This design was run with modified .lib files in place of the original ASAP7 PDK's. Gate delays, capacitances and power were changed (see the excerpt below), so these are not the results of the original ASAP7. The PDK's .lef, .gds and wire RC files are unchanged.

==> config.mk <==
export PLATFORM = asap7
export DESIGN_NAME = johnson_phase_monitor
export DESIGN_NICKNAME = d
export VERILOG_FILES = /design/src/rtl/johnson_phase_monitor.sv
export SDC_FILE = /design/constraint.sdc
export NUM_CORES = 1
export LEC_CHECK = 0
export BUFFER_PORTS_ARGS = -buffer_cell BUFx2_ASAP7_75t_R
export CAP_MARGIN = 20
export CORE_ASPECT_RATIO = 1.75
export CORE_MARGIN = 1
export CORE_UTILIZATION = 63
export CORNER = TC
export CTS_BUF_LIST = BUFx2_ASAP7_75t_R BUFx4_ASAP7_75t_R BUFx8_ASAP7_75t_R
export DETAILED_ROUTE_END_ITERATION = 16
export PLACE_DENSITY = 0.9
export SLEW_MARGIN = 30
export SYNTH_ARGS = -nofsm -noshare
export SYNTH_HDL_FRONTEND = slang
export SYNTH_SLANG_ARGS = --single-unit
export TC_NLDM_LIB_FILES = /design/modified/asap7sc7p5t_AO_RVT_TT_nldm_211120.lib /design/modified/asap7sc7p5t_INVBUF_RVT_TT_nldm_220122.lib /design/modified/asap7sc7p5t_OA_RVT_TT_nldm_211120.lib /design/modified/asap7sc7p5t_SIMPLE_RVT_TT_nldm_211120.lib /design/modified/asap7sc7p5t_SEQ_RVT_TT_nldm_220123.lib
==> constraint.sdc <==
# times in ps, capacitances in fF
create_clock -name clk -period 510 [get_ports clk]
set_clock_uncertainty 20 [all_clocks]
set_input_delay 51 -clock clk [delete_from_list [all_inputs] [get_ports clk]]
set_output_delay 51 -clock clk [all_outputs]
set_load 1 [all_outputs]
==> src/rtl/johnson_phase_monitor.sv <==
// Validates and decodes a 4-bit Johnson counter code into phase/one-hot, tracks sequence lock and revolutions.
// Optional saturating error counter enabled by defining JPM_ERR_CNT_EN.
module johnson_phase_monitor #(
  parameter int LOCK_LEN = 4,
  parameter int REV_W    = 8
) (
  input  logic             clk,
  input  logic             rst,
  input  logic             clr,
  input  logic [3:0]       jc_in,
  output logic [2:0]       phase,
  output logic [7:0]       phase_oh,
  output logic             valid,
  output logic             locked,
  output logic             rev_pulse,
  output logic [REV_W-1:0] rev_count,
  output logic             err_illegal,
  output logic             err_seq,
  output logic [7:0]       err_count
);

  typedef enum logic [1:0] {UNLOCK, ACQ, LOCK} state_t;

  localparam logic [3:0] LOCK_CNT = 4'(LOCK_LEN);

  state_t     state, state_nxt;
  logic [3:0] good_cnt, good_nxt;
  logic [3:0] prev_code;
  logic       have_prev;

  logic       legal, hold, adv, skip, seq_err, rev_hit;
  logic [2:0] cur_ph, prev_ph;
  logic [3:0] good_inc;

  function automatic logic is_legal(input logic [3:0] c);
    case (c)
      4'b0000, 4'b1000, 4'b1100, 4'b1110,
      4'b1111, 4'b0111, 4'b0011, 4'b0001: is_legal = 1'b1;
      default:                            is_legal = 1'b0;
    endcase
  endfunction

  function automatic logic [2:0] dec_phase(input logic [3:0] c);
    case (c)
      4'b1000: dec_phase = 3'd1;
      4'b1100: dec_phase = 3'd2;
      4'b1110: dec_phase = 3'd3;
      4'b1111: dec_phase = 3'd4;
      4'b0111: dec_phase = 3'd5;
      4'b0011: dec_phase = 3'd6;
      4'b0001: dec_phase = 3'd7;
      default: dec_phase = 3'd0;
    endcase
  endfunction

  // Sequence classes are only meaningful against a legal previous sample.
  always_comb begin
    legal    = is_legal(jc_in);
    cur_ph   = dec_phase(jc_in);
    prev_ph  = dec_phase(prev_code);
    hold     = legal && have_prev && (jc_in == prev_code);
    adv      = legal && have_prev && !hold && (cur_ph == prev_ph + 3'd1);
    skip     = legal && have_prev && !hold && !adv;
    good_inc = good_cnt + 4'd1;
  end

  always_comb begin
    state_nxt = state;
    good_nxt  = good_cnt;
    seq_err   = 1'b0;
    case (state)
      UNLOCK: begin
        if (legal) begin
          state_nxt = ACQ;
          good_nxt  = 4'd0;
        end
      end
      ACQ: begin
        if (!legal) begin
          state_nxt = UNLOCK;
        end else if (adv) begin
          good_nxt = good_inc;
          if (good_inc == LOCK_CNT) state_nxt = LOCK;
        end else if (skip) begin
          seq_err  = 1'b1;
          good_nxt = 4'd0;
        end
      end
      LOCK: begin
        if (!legal) begin
          state_nxt = UNLOCK;
        end else if (skip) begin
          seq_err   = 1'b1;
          state_nxt = ACQ;
          good_nxt  = 4'd0;
        end
      end
      default: begin
        state_nxt = UNLOCK;
        good_nxt  = 4'd0;
      end
    endcase
  end

  // A LOCK-entering advance happens in ACQ, so it never counts as a revolution.
  assign rev_hit = (state == LOCK) && adv && (prev_ph == 3'd7);

  always_ff @(posedge clk or posedge rst) begin
    if (rst) begin
      state     <= UNLOCK;
      good_cnt  <= 4'd0;
      prev_code <= 4'd0;
      have_prev <= 1'b0;
    end else begin
      state     <= state_nxt;
      good_cnt  <= good_nxt;
      have_prev <= legal;
      if (legal) prev_code <= jc_in;
    end
  end

  always_ff @(posedge clk or posedge rst) begin
    if (rst) begin
      phase       <= 3'd0;
      phase_oh    <= 8'd0;
      valid       <= 1'b0;
      locked      <= 1'b0;
      rev_pulse   <= 1'b0;
      rev_count   <= '0;
      err_illegal <= 1'b0;
      err_seq     <= 1'b0;
    end else begin
      valid       <= legal;
      locked      <= (state_nxt == LOCK);
      rev_pulse   <= rev_hit;
      err_illegal <= !legal;
      err_seq     <= seq_err;
      if (legal) begin
        phase    <= cur_ph;
        phase_oh <= 8'(1) << cur_ph;
      end else begin
        phase_oh <= 8'd0;
      end
      if (clr)          rev_count <= '0;
      else if (rev_hit) rev_count <= rev_count + REV_W'(1);
    end
  end

`ifdef JPM_ERR_CNT_EN
  logic [7:0] err_cnt_q;

  always_ff @(posedge clk or posedge rst) begin
    if (rst)
      err_cnt_q <= 8'd0;
    else if (clr)
      err_cnt_q <= 8'd0;
    else if ((!legal || seq_err) && (err_cnt_q != 8'hFF))
      err_cnt_q <= err_cnt_q + 8'd1;
  end

  assign err_count = err_cnt_q;
`else
  assign err_count = 8'd0;
`endif

endmodule
==> asap7_excerpts/config.mk <==
# From asap7/config.mk (excerpt)
# A value set with ?= is a default, which the design's own settings replace.
export DONT_USE_CELLS          = *x1p*_ASAP7* *xp*_ASAP7*
export DONT_USE_CELLS          += SDF* ICG*
export PLACE_DENSITY ?= 0.60
export MIN_ROUTING_LAYER       ?= M2
export MIN_CLK_ROUTING_LAYER   ?= M4
export MAX_ROUTING_LAYER       ?= M7
==> asap7_excerpts/tech.lef <==
# From asap7/lef/asap7_tech_1x_201209.lef (excerpt)
LAYER M1
  TYPE ROUTING ;
  DIRECTION VERTICAL ;
  PITCH 0.036 ;
  WIDTH 0.018 ;
END M1
LAYER M2
  TYPE ROUTING ;
  DIRECTION HORIZONTAL ;
  WIDTH 0.018 ;
  PITCH 0.045 0.036 ;
END M2
LAYER M3
  TYPE ROUTING ;
  DIRECTION VERTICAL ;
  PITCH 0.036 ;
  WIDTH 0.018 ;
END M3
LAYER M4
  TYPE ROUTING ;
  DIRECTION HORIZONTAL ;
  PITCH 0.048 ;
  WIDTH 0.024 ;
END M4
LAYER M5
  TYPE ROUTING ;
  DIRECTION VERTICAL ;
  PITCH 0.048 ;
  WIDTH 0.024 ;
END M5
LAYER M6
  TYPE ROUTING ;
  DIRECTION HORIZONTAL ;
  PITCH 0.064 ;
  WIDTH 0.032 ;
END M6
LAYER M7
  TYPE ROUTING ;
  DIRECTION VERTICAL ;
  PITCH 0.064 ;
  WIDTH 0.032 ;
  TYPE ROUTING ;
  DIRECTION VERTICAL ;
END M7
# From asap7/lef/asap7sc7p5t_28_R_1x_220121a.lef (excerpt)
SITE asap7sc7p5t
  CLASS CORE ;
  SIZE 0.054 BY 0.270 ;
END asap7sc7p5t
==> asap7_excerpts/setRC.tcl <==
# From asap7/setRC.tcl (excerpt)
# kohm/um and fF/um, for estimates until the routed wires are extracted.
set_layer_rc -layer M2 -resistance 4.62311E-02 -capacitance 1.84542E-01
set_layer_rc -layer M3 -resistance 3.63251E-02 -capacitance 1.53955E-01
set_layer_rc -layer M4 -resistance 2.03083E-02 -capacitance 1.89434E-01
set_layer_rc -layer M5 -resistance 1.93005E-02 -capacitance 1.71593E-01
set_layer_rc -layer M6 -resistance 1.18619E-02 -capacitance 1.76146E-01
set_layer_rc -layer M7 -resistance 1.25311E-02 -capacitance 1.47030E-01
set_wire_rc -signal -resistance 3.23151E-02 -capacitance 1.73323E-01
set_wire_rc -clock -resistance 5.13971E-02 -capacitance 1.44549E-01
==> asap7_excerpts/modified/cells.lib <==
/* modified .lib (not the original values) */
/* Excerpt of the modified library that the flow read. It holds, for a selection of cell families,
   the type with the most total area after synthesis of the first run. Some cells of the worst setup
   path after synthesis of the first run are included. Delay tables are given for some arcs of that
   path, cut to the rows and columns near its slews and loads. Of an arc's conditions, only those
   that set its delay on the path are kept. The other tables are samples, cut to their first index
   points. Units and nominal conditions, the same in each file, are given once. Other cells,
   attributes and tables are omitted. */
/* /design/modified/asap7sc7p5t_AO_RVT_TT_nldm_211120.lib (modified) */
library (asap7sc7p5t_AO_RVT_TT_nldm_211120) {
  delay_model : table_lookup;
  capacitive_load_unit (1,ff);
  leakage_power_unit : "1pW";
  time_unit : "1ps";
  voltage_unit : "1V";
  input_threshold_pct_fall : 50;
  input_threshold_pct_rise : 50;
  nom_voltage : 0.7;
  output_threshold_pct_fall : 50;
  output_threshold_pct_rise : 50;
  slew_lower_threshold_pct_fall : 10;
  slew_lower_threshold_pct_rise : 10;
  slew_upper_threshold_pct_fall : 90;
  slew_upper_threshold_pct_rise : 90;
  lu_table_template (delay_template_7x7_x1) {
    variable_1 : input_net_transition;
    variable_2 : total_output_net_capacitance;
  }
  cell (AO21x1_ASAP7_75t_R) {
    area : 0.08748;
    leakage_power () {
      value : 76.4398;
    }
    pin (Y) {
      direction : output;
      function : "(A1 * A2) + (B)";
      timing () {
        related_pin : "A1";
        timing_sense : positive_unate;
        timing_type : combinational;
        cell_rise (delay_template_7x7_x1) {
          index_1 ("5, 10, 20");
          index_2 ("0.72, 1.44, 2.88");
          values ( \
            "16.3236, 19.5276, 25.3494", \
            "17.4083, 20.6107, 26.4272", \
            "19.4007, 22.6064, 28.4348" \
          );
        }
      }
    }
    pin (A1) {
      direction : input;
      capacitance : 0.389217;
      rise_capacitance : 0.389217;
      fall_capacitance : 0.383235;
    }
    pin (A2) {
      direction : input;
      capacitance : 0.399014;
      rise_capacitance : 0.399014;
      fall_capacitance : 0.398727;
    }
    pin (B) {
      direction : input;
      capacitance : 0.399516;
      rise_capacitance : 0.395157;
      fall_capacitance : 0.399516;
    }
  }
}
/* /design/modified/asap7sc7p5t_INVBUF_RVT_TT_nldm_220122.lib (modified) */
library (asap7sc7p5t_INVBUF_RVT_TT_nldm_211120) {
  lu_table_template (delay_template_7x7_x1) {
    variable_1 : input_net_transition;
    variable_2 : total_output_net_capacitance;
  }
  power_lut_template (power_template_7x7_x1) {
    variable_1 : input_transition_time;
    variable_2 : total_output_net_capacitance;
  }
  cell (BUFx2_ASAP7_75t_R) {
    area : 0.0729;
    leakage_power () {
      value : 88.6769;
    }
    pin (Y) {
      direction : output;
      function : "A";
      timing () {
        related_pin : "A";
        timing_sense : positive_unate;
        timing_type : combinational;
        cell_rise (delay_template_7x7_x1) {
          index_1 ("5, 10, 20");
          index_2 ("1.44, 2.88, 5.76, 11.52");
          values ( \
            "10.7976, 12.9117, 16.7211, 24.0143", \
            "11.9311, 14.0007, 17.88, 25.1297", \
            "13.9909, 16.0744, 19.8671, 27.1151" \
          );
        }
      }
      internal_power () {
        related_pin : "A";
        rise_power (power_template_7x7_x1) {
          index_1 ("5, 10, 20");
          index_2 ("1.44, 2.88");
          values ( \
            "0.173793, 0.182104", \
            "0.170148, 0.177769", \
            "0.162561, 0.167426" \
          );
        }
      }
    }
    pin (A) {
      direction : input;
      capacitance : 0.438109;
      rise_capacitance : 0.438109;
      fall_capacitance : 0.438069;
    }
  }
  cell (BUFx6f_ASAP7_75t_R) {
    area : 0.1458;
    pin (Y) {
      direction : output;
      function : "A";
      timing () {
        related_pin : "A";
        timing_sense : positive_unate;
        timing_type : combinational;
        cell_fall (delay_template_7x7_x1) {
          index_1 ("10, 20, 40");
          index_2 ("2.88, 5.76");
          values ( \
            "11.1421, 12.5598", \
            "13.3941, 14.7917", \
            "17.1824, 18.6494" \
          );
        }
      }
    }
    pin (A) {
      direction : input;
      capacitance : 0.986353;
      rise_capacitance : 0.985386;
      fall_capacitance : 0.986353;
    }
  }
  cell (INVx1_ASAP7_75t_R) {
    area : 0.04374;
    leakage_power () {
      value : 23.533;
    }
    pin (Y) {
      direction : output;
      function : "!A";
      timing () {
        related_pin : "A";
        timing_sense : negative_unate;
        timing_type : combinational;
        cell_fall (delay_template_7x7_x1) {
          index_1 ("10, 20");
          index_2 ("1.44, 2.88");
          values ( \
            "11.4803, 16.7656", \
            "15.113, 20.7939" \
          );
        }
      }
      internal_power () {
        related_pin : "A";
        rise_power (power_template_7x7_x1) {
          index_1 ("5, 10");
          index_2 ("0.72, 1.44, 2.88");
          values ( \
            "0.128871, 0.132242, 0.13452", \
            "0.123211, 0.126392, 0.127366" \
          );
        }
      }
    }
    pin (A) {
      direction : input;
      capacitance : 0.415352;
      rise_capacitance : 0.415352;
      fall_capacitance : 0.415163;
    }
  }
}
/* /design/modified/asap7sc7p5t_OA_RVT_TT_nldm_211120.lib (modified) */
library (asap7sc7p5t_OA_RVT_TT_nldm_211120) {
  lu_table_template (delay_template_7x7_x1) {
    variable_1 : input_net_transition;
    variable_2 : total_output_net_capacitance;
  }
  cell (OA211x2_ASAP7_75t_R) {
    area : 0.11664;
    pin (Y) {
      direction : output;
      function : "(A1 * B * C) + (A2 * B * C)";
      timing () {
        related_pin : "B";
        timing_sense : positive_unate;
        timing_type : combinational;
        when : "(A1 * A2 * C)";
        cell_fall (delay_template_7x7_x1) {
          index_1 ("5, 10, 20");
          index_2 ("1.44, 2.88");
          values ( \
            "34.0373, 37.9261", \
            "35.7303, 39.6518", \
            "38.9317, 42.8342" \
          );
        }
      }
    }
    pin (A1) {
      direction : input;
      capacitance : 0.356307;
      rise_capacitance : 0.35268;
      fall_capacitance : 0.356307;
    }
    pin (A2) {
      direction : input;
      capacitance : 0.377343;
      rise_capacitance : 0.377155;
      fall_capacitance : 0.377343;
    }
    pin (B) {
      direction : input;
      capacitance : 0.287483;
      rise_capacitance : 0.287483;
      fall_capacitance : 0.282911;
    }
    pin (C) {
      direction : input;
      capacitance : 0.295251;
      rise_capacitance : 0.295251;
      fall_capacitance : 0.288975;
    }
  }
  cell (OA21x2_ASAP7_75t_R) {
    area : 0.10206;
    leakage_power () {
      value : 99.5803;
    }
    pin (Y) {
      direction : output;
      function : "(A1 * B) + (A2 * B)";
    }
    pin (A1) {
      direction : input;
      capacitance : 0.404919;
      rise_capacitance : 0.399416;
      fall_capacitance : 0.404919;
    }
    pin (A2) {
      direction : input;
      capacitance : 0.42697;
      rise_capacitance : 0.426265;
      fall_capacitance : 0.42697;
    }
    pin (B) {
      direction : input;
      capacitance : 0.418037;
      rise_capacitance : 0.418037;
      fall_capacitance : 0.412531;
    }
  }
}
/* /design/modified/asap7sc7p5t_SIMPLE_RVT_TT_nldm_211120.lib (modified) */
library (asap7sc7p5t_SIMPLE_RVT_TT_nldm_211120) {
  lu_table_template (delay_template_7x7_x1) {
    variable_1 : input_net_transition;
    variable_2 : total_output_net_capacitance;
  }
  cell (AND3x1_ASAP7_75t_R) {
    area : 0.08748;
    leakage_power () {
      value : 39.2964;
    }
    pin (Y) {
      direction : output;
      function : "(A * B * C)";
    }
    pin (A) {
      direction : input;
      capacitance : 0.572062;
      rise_capacitance : 0.571429;
      fall_capacitance : 0.572062;
    }
    pin (B) {
      direction : input;
      capacitance : 0.536425;
      rise_capacitance : 0.536425;
      fall_capacitance : 0.524868;
    }
    pin (C) {
      direction : input;
      capacitance : 0.535721;
      rise_capacitance : 0.535721;
      fall_capacitance : 0.523099;
    }
  }
  cell (AND4x1_ASAP7_75t_R) {
    area : 0.10206;
    pin (Y) {
      direction : output;
      function : "(A * B * C * D)";
      timing () {
        related_pin : "A";
        timing_sense : positive_unate;
        timing_type : combinational;
        cell_fall (delay_template_7x7_x1) {
          index_1 ("5, 10, 20");
          index_2 ("0.72, 1.44, 2.88");
          values ( \
            "12.6223, 15.0127, 19.3879", \
            "14.2945, 16.7035, 21.0942", \
            "17.3218, 19.732, 24.1328" \
          );
        }
      }
    }
    pin (A) {
      direction : input;
      capacitance : 0.576781;
      rise_capacitance : 0.575659;
      fall_capacitance : 0.576781;
    }
    pin (B) {
      direction : input;
      capacitance : 0.535945;
      rise_capacitance : 0.535945;
      fall_capacitance : 0.524934;
    }
    pin (C) {
      direction : input;
      capacitance : 0.532825;
      rise_capacitance : 0.532825;
      fall_capacitance : 0.520007;
    }
    pin (D) {
      direction : input;
      capacitance : 0.550746;
      rise_capacitance : 0.550746;
      fall_capacitance : 0.538158;
    }
  }
  cell (NAND2x1_ASAP7_75t_R) {
    area : 0.08748;
    leakage_power () {
      value : 41.056;
    }
    pin (Y) {
      direction : output;
      function : "(!A) + (!B)";
      timing () {
        related_pin : "A";
        timing_sense : negative_unate;
        timing_type : combinational;
        cell_rise (delay_template_7x7_x1) {
          index_1 ("5, 10, 20");
          index_2 ("0.72, 1.44, 2.88");
          values ( \
            "8.61299, 11.0733, 15.8719", \
            "10.0368, 12.5778, 17.3604", \
            "13.0731, 15.5662, 20.4081" \
          );
        }
      }
    }
    pin (A) {
      direction : input;
      capacitance : 0.861459;
      rise_capacitance : 0.861459;
      fall_capacitance : 0.829955;
    }
    pin (B) {
      direction : input;
      capacitance : 0.861588;
      rise_capacitance : 0.860293;
      fall_capacitance : 0.861588;
    }
  }
  cell (NOR2x1_ASAP7_75t_R) {
    area : 0.08748;
    leakage_power () {
      value : 50.0583;
    }
    pin (Y) {
      direction : output;
      function : "(!A * !B)";
      timing () {
        related_pin : "A";
        timing_sense : negative_unate;
        timing_type : combinational;
        cell_rise (delay_template_7x7_x1) {
          index_1 ("5, 10");
          index_2 ("0.72, 1.44");
          values ( \
            "7.88173, 10.2644", \
            "9.15863, 11.5601" \
          );
        }
      }
    }
    pin (A) {
      direction : input;
      capacitance : 0.991346;
      rise_capacitance : 0.954106;
      fall_capacitance : 0.991346;
    }
    pin (B) {
      direction : input;
      capacitance : 1.00701;
      rise_capacitance : 1.00701;
      fall_capacitance : 1.00456;
    }
  }
  cell (OR3x1_ASAP7_75t_R) {
    area : 0.08748;
    leakage_power () {
      value : 71.1263;
    }
    pin (Y) {
      direction : output;
      function : "(A) + (B) + (C)";
    }
    pin (A) {
      direction : input;
      capacitance : 0.473207;
      rise_capacitance : 0.473207;
      fall_capacitance : 0.47153;
    }
    pin (B) {
      direction : input;
      capacitance : 0.44245;
      rise_capacitance : 0.433394;
      fall_capacitance : 0.44245;
    }
    pin (C) {
      direction : input;
      capacitance : 0.442678;
      rise_capacitance : 0.432778;
      fall_capacitance : 0.442678;
    }
  }
  cell (OR4x1_ASAP7_75t_R) {
    area : 0.10206;
    pin (Y) {
      direction : output;
      function : "(A) + (B) + (C) + (D)";
      timing () {
        related_pin : "D";
        timing_sense : positive_unate;
        timing_type : combinational;
        cell_fall (delay_template_7x7_x1) {
          index_1 ("10, 20");
          index_2 ("0.72, 1.44, 2.88");
          values ( \
            "39.5688, 43.8299, 50.7577", \
            "41.5265, 45.8095, 52.7366" \
          );
        }
      }
    }
    pin (A) {
      direction : input;
      capacitance : 0.47694;
      rise_capacitance : 0.47694;
      fall_capacitance : 0.473998;
    }
    pin (B) {
      direction : input;
      capacitance : 0.441484;
      rise_capacitance : 0.432859;
      fall_capacitance : 0.441484;
    }
    pin (C) {
      direction : input;
      capacitance : 0.438222;
      rise_capacitance : 0.429623;
      fall_capacitance : 0.438222;
    }
    pin (D) {
      direction : input;
      capacitance : 0.453786;
      rise_capacitance : 0.443834;
      fall_capacitance : 0.453786;
    }
  }
  cell (TIEHIx1_ASAP7_75t_R) {
    area : 0.04374;
    leakage_power () {
      value : 0.36827;
    }
    pin (H) {
      direction : output;
      function : "1";
    }
  }
  cell (XOR2x2_ASAP7_75t_R) {
    area : 0.16038;
    leakage_power () {
      value : 172.292;
    }
    pin (Y) {
      direction : output;
      function : "(A * !B) + (!A * B)";
      timing () {
        related_pin : "A";
        timing_sense : positive_unate;
        timing_type : combinational;
        when : "!B";
        cell_rise (delay_template_7x7_x1) {
          index_1 ("5, 10");
          index_2 ("1.44, 2.88, 5.76");
          values ( \
            "17.022, 19.9089, 24.8565", \
            "17.9134, 20.7983, 25.7458" \
          );
        }
      }
    }
    pin (A) {
      direction : input;
      capacitance : 0.727461;
      rise_capacitance : 0.662926;
      fall_capacitance : 0.727461;
    }
    pin (B) {
      direction : input;
      capacitance : 0.767904;
      rise_capacitance : 0.767904;
      fall_capacitance : 0.761826;
    }
  }
}
/* /design/modified/asap7sc7p5t_SEQ_RVT_TT_nldm_220123.lib (modified) */
library (asap7sc7p5t_SEQ_RVT_TT_nldm_220123) {
  lu_table_template (delay_template_7x7) {
    variable_1 : input_net_transition;
    variable_2 : total_output_net_capacitance;
  }
  power_lut_template (passive_power_template_7x1) {
    variable_1 : input_transition_time;
  }
  cell (DFFASRHQNx1_ASAP7_75t_R) {
    area : 0.37908;
    leakage_power () {
      value : 121.193;
    }
    pin (QN) {
      direction : output;
      function : "IQN";
      timing () {
        related_pin : "CLK";
        timing_sense : non_unate;
        timing_type : rising_edge;
        cell_rise (delay_template_7x7) {
          index_1 ("5, 10");
          index_2 ("0.72, 1.44");
          values ( \
            "53.3374, 58.7315", \
            "55.1311, 60.5234" \
          );
        }
      }
    }
    pin (CLK) {
      direction : input;
      capacitance : 0.305513;
      rise_capacitance : 0.305513;
      fall_capacitance : 0.304323;
      internal_power () {
        when : "(!D * !RESETN * !SETN * !QN)";
        rise_power (passive_power_template_7x1) {
          index_1 ("5, 10");
          values ( \
            "0.18958, 0.187517" \
          );
        }
      }
    }
    pin (D) {
      direction : input;
      capacitance : 0.370708;
      rise_capacitance : 0.370708;
      fall_capacitance : 0.368778;
    }
    pin (RESETN) {
      direction : input;
      capacitance : 0.488261;
      rise_capacitance : 0.488261;
      fall_capacitance : 0.486634;
    }
    pin (SETN) {
      direction : input;
      capacitance : 0.712437;
      rise_capacitance : 0.710978;
      fall_capacitance : 0.712437;
    }
    ff (IQN,IQNN) {
      clear : "!SETN";
      clocked_on : "CLK";
      next_state : "!D";
      preset : "!RESETN";
    }
  }
}
(results with the modified .lib)
== Use of the excerpt's cells after synthesis of the first run ==
{| class="wikitable"
|+ Instances and area
! cell type !! number !! area (um^2)
|-
| DFFASRHQNx1 || 33 || 12.510
|-
| BUFx2 || 29 || 2.114
|-
| INVx1 || 39 || 1.706
|-
| AND3x1 || 18 || 1.575
|-
| AND4x1 || 12 || 1.225
|-
| OA21x2 || 12 || 1.225
|-
| AO21x1 || 12 || 1.050
|-
| NOR2x1 || 11 || 0.962
|-
| XOR2x2 || 6 || 0.962
|-
| OA211x2 || 8 || 0.933
|-
| OR3x1 || 9 || 0.787
|-
| NAND2x1 || 6 || 0.525
|-
| OR4x1 || 5 || 0.510
|-
| BUFx6f || 1 || 0.146
|-
| TIEHIx1 || 1 || 0.044
|-
| other types (15) || 41 || 4.666
|-
| all cells || 243 || 30.939
|}

== Cell delays on the worst setup path before layout of the first run ==
Ideal clock, no wire load.

* Path type: register -> register
* Clock arrival at the launching flip-flop: 0.0 ps

{| class="wikitable"
|+ Arc by arc
! cell type !! arc !! edges !! input slew (ps) !! output load (fF) !! arc delay (ps) !! output arrival (ps)
|-
| DFFASRHQNx1 || CLK to QN || rise to rise || 0.0 || 0.44 || 49.4 || 49.4
|-
| BUFx2 || A to Y || rise to rise || 16.9 || 4.28 || 17.3 || 66.7
|-
| INVx1 || A to Y || rise to fall || 14.3 || 1.75 || 14.2 || 81.0
|-
| OA211x2 || A1 to Y || fall to fall || 17.0 || 0.45 || 30.9 || 111.8
|-
| OR4x1 || D to Y || fall to fall || 11.8 || 0.58 || 39.1 || 150.9
|-
| AND4x1 || A to Y || fall to fall || 13.7 || 0.71 || 15.4 || 166.3
|-
| OA211x2 || A1 to Y || fall to fall || 7.7 || 0.99 || 30.2 || 196.5
|-
| BUFx6f || A to Y || fall to fall || 13.6 || 3.53 || 12.3 || 208.8
|-
| OA21x2 || A1 to Y || fall to fall || 5.5 || 1.33 || 23.0 || 231.8
|-
| OA211x2 || B to Y || fall to fall || 10.7 || 0.47 || 33.3 || 265.1
|-
| OR3x1 || A to Y || fall to fall || 11.9 || 0.37 || 26.9 || 292.0
|}

* Arrival: 292.0 ps
* Required time: 480.8 ps
* Slack: 188.9 ps

(results with the modified .lib)
==> results of run 1 <==
-- power breakdown --
| part | switching [mW] | internal [mW] | total, mW |
|---|---|---|---|
| Clock | 0.0185 | 0.0237 | 0.0422 |
| Combinational | 0.0210 | 0.0206 | 0.0417 |
| Sequential | 0.00580 | 0.0394 | 0.0452 |
| Total | 0.0453 | 0.0837 | 0.129 |
-- through the flow --
stage | std cells | setup WS [ps]
global route | 356 | 115
CTS | 356 | 127
detailed placement | 348 | 129
floorplan | 282 | 189
global placement | 348 | 134
finish | 356 | 127
-- layer usage --
layer / track usage [%] / vias up / wire, um
M7: 0 / - / 0
M6: 0 / 0 / 0
M5: 3.30 / 0 / 25
M4: 2.20 / 31 / 39
M3: 20.3 / 98 / 318
M2: 14.2 / 1155 / 142
M1: - / 827 / -
-- cell usage after synthesis, drive strengths merged (2+ instances only) --
cell type and n:
AND2 13, AND3 18, AND4 12, AO21 12, AO221 2, AO32 2, AOI21 5, BUF 32
DFFASRHQN 33, INV 41, NAND2 6, NOR2 11, NOR3 3, OA21 12, OA211 8, OAI21 3
OR2 3, OR3 9, OR4 5, XNOR2 3, XOR2 6
-- critical path, delay by kind of cell (launching register included) --
| family | cells | cell delay [ps] |
|---|---|---|
| compound gates | 4 | 128 |
| buf+inv | 1 | 43 |
| flops | 1 | 95 |
| simple gates | 3 | 89 |
-- worst paths after layout --
check	startpoint	end	slack [ps]	depth (start not counted)
setup / recovery	prev_code[3]$_DFFE_PP0P_	good_cnt[3]$_DFFE_PP0P_	127	8
hold / removal	clr	rev_count[5]$_DFFE_PP0P_	13	2
setup reg to reg	prev_code[3]$_DFFE_PP0P_	good_cnt[3]$_DFFE_PP0P_	127	8
hold reg to reg	phase[0]$_DFFE_PP0P_	phase[0]$_DFFE_PP0P_	49	2
max in group asynchronous	rst	prev_code[1]$_DFFE_PP0P_	423	2
min in group asynchronous	rst	phase_oh[1]$_DFF_PP0_	17	2
-- registers in the layout (all words and copies together) (netlist names) --
| name | count |
|---|---|
| phase_oh | 8 |
| locked | 1 |
| rev_count | 8 |
| good_cnt | 4 |
| prev_code | 4 |
| err_seq | 1 |
| valid | 1 |
| state | 1 |
| phase | 3 |
| err_illegal | 1 |
| rev_pulse | 1 |
-- kinds of logic (layout without fill, tap and decap cells) --
kind of cell / after synthesis / after routing
flip-flops: 33 / 33
AND/OR/NAND/NOR: 81 / 81
buffers and inverters: 73 / 79
XOR/XNOR: 9 / 9
other: 2 / 41
AO/OA/AOI/OAI: 45 / 45
-- layout make-up --
cell class	instances	area share, %
Clock buffer	7	2.03
Clock inverter	1	0.166
Inverter	41	5.23
Multi-Input combinational cell	135	40.0
Sequential cell	33	35.6
Tap cell	68	5.64
Tie cell	41	5.10
Timing Repair Buffer	30	6.22
==> summary.txt, run 1 <==
most frequent cells in the layout -> 38 x INVx1, 35 x BUFx2, 33 x DFFASRHQNx1, 33 x TIEHIx1, 18 x AND3x1
DRT iter0 DRCs -> 37
total I/O pin count -> 39
worst hold path type -> in2reg
largest net degree at the start of global routing -> 34
area grow syn2layout -> 13.6%
sequential share of the synthesized area -> 40.4%
fmax -> 2.61 GHz
status -> finished clean
Root Buffer -> BUFx2
Worst path most repeated cell -> OA211x2
ratio of cells with drive above 1 in the final layout -> 29.9%
average wire per standard cell -> 1.48 um
commonest non-fill, non-tap cell in the layout -> INVx1
total iterations of the first detailed-routing run -> 4
vias per std cell -> 5.93
XOR/XNOR Fraction of Synth Area -> 4.71%
TritonCTS Buffers -> 5
Critical-path top delay cell -> DFFASRHQNx1
Post-Route WL -> 526 um
Slew Viols, Final -> 0
Max-Cap Viols -> 0
routed via count -> 2111
GR Overflow Total -> 0
CP startpoint kind -> flip-flop
Simple-Gate Fraction of Synth Area -> 25.1%
share of the synthesized area in the top cell type -> 40.4%
GPL Wtd Cong -> 0.509
#FFs+latches synth -> 33
max incr delay on CP -> 95 ps
PwrDens -> 3670 nW/um2
Final ANT Viol Nets -> 0
H-tree depth -> 2
fillcell total -> 265
relative slew slack -> 64.2%
syn_area_per_cell -> 0.127 um2
setup tns final -> 0 ps
Area after DPL -> 34.4 um2
first-pass GRT wire length -> 877 um
clk buf depth -> 2
die width -> 7.30 um
DRC viols -> 0
Initial Utilization -> 64.3%
area of the multi-input gates -> 14.1 um2
Clock Latency Late Sink -> 28 ps
crit path kind -> reg2reg
clk sinks -> 33
Post-CTS Hold Fix Bufs -> 0
post-route cell area -> 35.1 um2
Power Total -> 129 uW
Static Leak -> 12.6 nW
Final Util -> 73.1%
die area -> 82.2 um2
crit share post-route -> 75.0%
IO buf count -> 30
synth unique cells -> 30
critical path, cell by cell -> INVx1 > OR4x1 > AO21x1 > AND2x2 > OA211x2 > OA21x2 > OA211x2 > OR3x1
VDD IR-drop max -> 2150 uV
hold slack -> 12.7 ps
Compound-Gate Fraction of Synth Area -> 15.6%
crit end category -> flip-flop
Async S/R FF share, synth -> 100%
detailed-placement wirelength estimate -> 424 um
CTS tree -> built
Crit Path Max Fanout -> 12
combinational family with the most area after synthesis -> simple AND/OR/NAND/NOR gates
Data arrival, critical path -> 384 ps
top post-synthesis cells by area -> DFFASRHQNx1 40%, BUFx2 6.8%, INVx1 5.5%
core area -> 48.1 um2
Final Setup Violations -> 0
Post-Syn Instances -> 243
Die H -> 11.3 um
prevailing post-synth register cell -> DFFASRHQNx1
n_diodes -> 0
Worst Path Required -> 511 ps
row count -> 34
unrepaired setup endpoints after global routing -> no
vias in the first global route -> 2075
Final nets -> 294
cell taking the most area after synthesis -> DFFASRHQNx1
Reg clk slew, reported paths -> 16 ps
GRT Util Overall -> 8.37%
Period minus WS final -> 383 ps
Post-CTS Setup Inserts -> 0
yosys warns -> 1
worst-margin pin slew -> 114 ps
Hold Fails Final Rpt -> 0
CTS resizes -> 0
total area of sequential cells -> 12.5 um2
post-synthesis adder-cell area fraction -> 0%
Mapped Area -> 30.9 um2
Note: power is estimated with default switching activity, not from simulation.
==> run 2, diff against run 1 <==
Settings changed: CORE_UTILIZATION 63 to 59, PLACE_DENSITY 0.9 to 0.85.
Clock period 510 ps to 367 ps, I/O delays scaled along.
(results with the modified .lib)
==> summary.txt, run 2 (synthesis gave the netlist of run 1 again) <==
total I/O pin count -> 39
first-pass GRT wire length -> 909 um
IO buf count -> 30
GR Overflow Total -> 0
CP startpoint kind -> flip-flop
H-tree depth -> 2
Max-Cap Viols -> 0
largest net degree at the start of global routing -> 15
average wire per standard cell -> 1.43 um
hold depth -> 2
core area -> 51.0 um2
commonest non-fill, non-tap cell in the layout -> INVx1
Final Setup Violations -> 0
TritonCTS Buffers -> 5
die area -> 86.5 um2
GRT Util Overall -> 7.94%
fillcell total -> 289
relative slew slack -> 81.7%
GPL Wtd Cong -> 0.508
Period minus WS final -> 348 ps
Reg2Reg Depth -> 8
Static Leak -> 13.1 nW
Clock Latency Late Sink -> 28 ps
status -> finished clean
max incr delay on CP -> 75 ps
Final nets -> 303
PwrDens -> 4820 nW/um2
Worst path most repeated cell -> OA211x2
Worst Path Required -> 369 ps
clk buf depth -> 2
crit share post-route -> 94.9%
most frequent cells in the layout -> 40 x INVx1, 38 x BUFx2, 33 x DFFASRHQNx1, 33 x TIEHIx1, 18 x AND3x1
Root Buffer -> BUFx2
total area of sequential cells -> 12.5 um2
crit end category -> flip-flop
vias per std cell -> 5.72
total iterations of the first detailed-routing run -> 2
routed via count -> 2095
unrepaired setup endpoints after global routing -> no
setup tns final -> 0 ps
Reg clk slew, reported paths -> 15 ps
area of the multi-input gates -> 14.1 um2
Initial Utilization -> 60.6%
Die H -> 11.6 um
DRC viols -> 0
CTS tree -> built
Critical-path top delay cell -> DFFASRHQNx1
row count -> 35
die width -> 7.47 um
Data arrival, critical path -> 350 ps
Slew Viols, Final -> 0
fmax -> 2.87 GHz
crit path kind -> reg2reg
worst hold path type -> in2reg
vias in the first global route -> 2117
Crit Path Max Fanout -> 7
area grow syn2layout -> 15.9%
top flop regs -> phase_oh (8), rev_count (8)
DRT iter0 DRCs -> 29
detailed-placement wirelength estimate -> 433 um
VDD IR-drop max -> 2830 uV
Post-Route WL -> 525 um
Hold Fails Final Rpt -> 0
clk sinks -> 33
hold slack -> 6.26 ps
n_diodes -> 0
worst-margin pin slew -> 58.7 ps
critical path, cell by cell -> INVx1 > OR4x1 > AO21x1 > AND2x2 > OA211x2 > OA21x2 > OA211x2 > OR3x1
Final ANT Viol Nets -> 0
ratio of cells with drive above 1 in the final layout -> 31.1%
==> run 2: worst paths after layout <==
path	start	end	slack (ps)
min reg2reg	phase[2]$_DFFE_PP0P_	phase[2]$_DFFE_PP0P_	49
max	prev_code[3]$_DFFE_PP0P_	good_cnt[3]$_DFFE_PP0P_	19
min in group asynchronous	rst	rev_count[6]$_DFFE_PP0P_	10
min	jc_in[3]	phase_oh[4]$_DFF_PP0_	6
max reg2reg	prev_code[3]$_DFFE_PP0P_	good_cnt[3]$_DFFE_PP0P_	19
max in group asynchronous	rst	phase[0]$_DFFE_PP0P_	271
==> run 2: where the power goes <==
part	leakage (nW)	internal [mW]	switching [mW]
Clock	0.389	0.0237	0.0252
Sequential	2.11	0.0548	0.00403
Combinational	10.6	0.0321	0.0330
Total	13.1	0.111	0.0622
==> run 2: repair_timing <==
item	in CTS	in global routing
hold buffers	3	0
hold endpoints to repair	7	0
setup buffers	0	0
gates resized for setup	0	0
==> run 2: metrics by stage <==
step,instance area [um2],worst slack [ps],instances,utilization (%),total power [mW]
floorplan,32.6,45.9,282,-,0.120
global placement,34.8,28.5,354,68.1,0.123
detailed placement,35.1,22.3,356,68.7,0.124
CTS,35.9,20.9,366,70.3,0.173
global route,35.9,9.87,366,70.3,0.180
finish,35.9,18.7,366,70.3,0.173
==> run 2: per-layer routing <==
layer  track usage [%]  wire length, um
M5                3.70               30
M3                18.7              309
M6                   0                0
M4                2.06               33
M7                   0                0
M2                13.7              152
==> run 2: cell type report <==
type	count	area share, %
flip-flops and latches	33	34.9
well taps	70	5.69
repair buffers	39	8.50
clock inverters	1	0.122
clock buffers	6	1.50
inverters	41	5.08
multi-input cells	135	39.2
tie cells	41	5.00
==> run 2: worst max-delay path, delay by kind of cell, from the launching register on <==
kind	cells	cell delay, ps
AOI/OAI and AO/OA	4	127
and+or+nand+nor	3	86
DFF	1	75
buffers and inverters	1	33
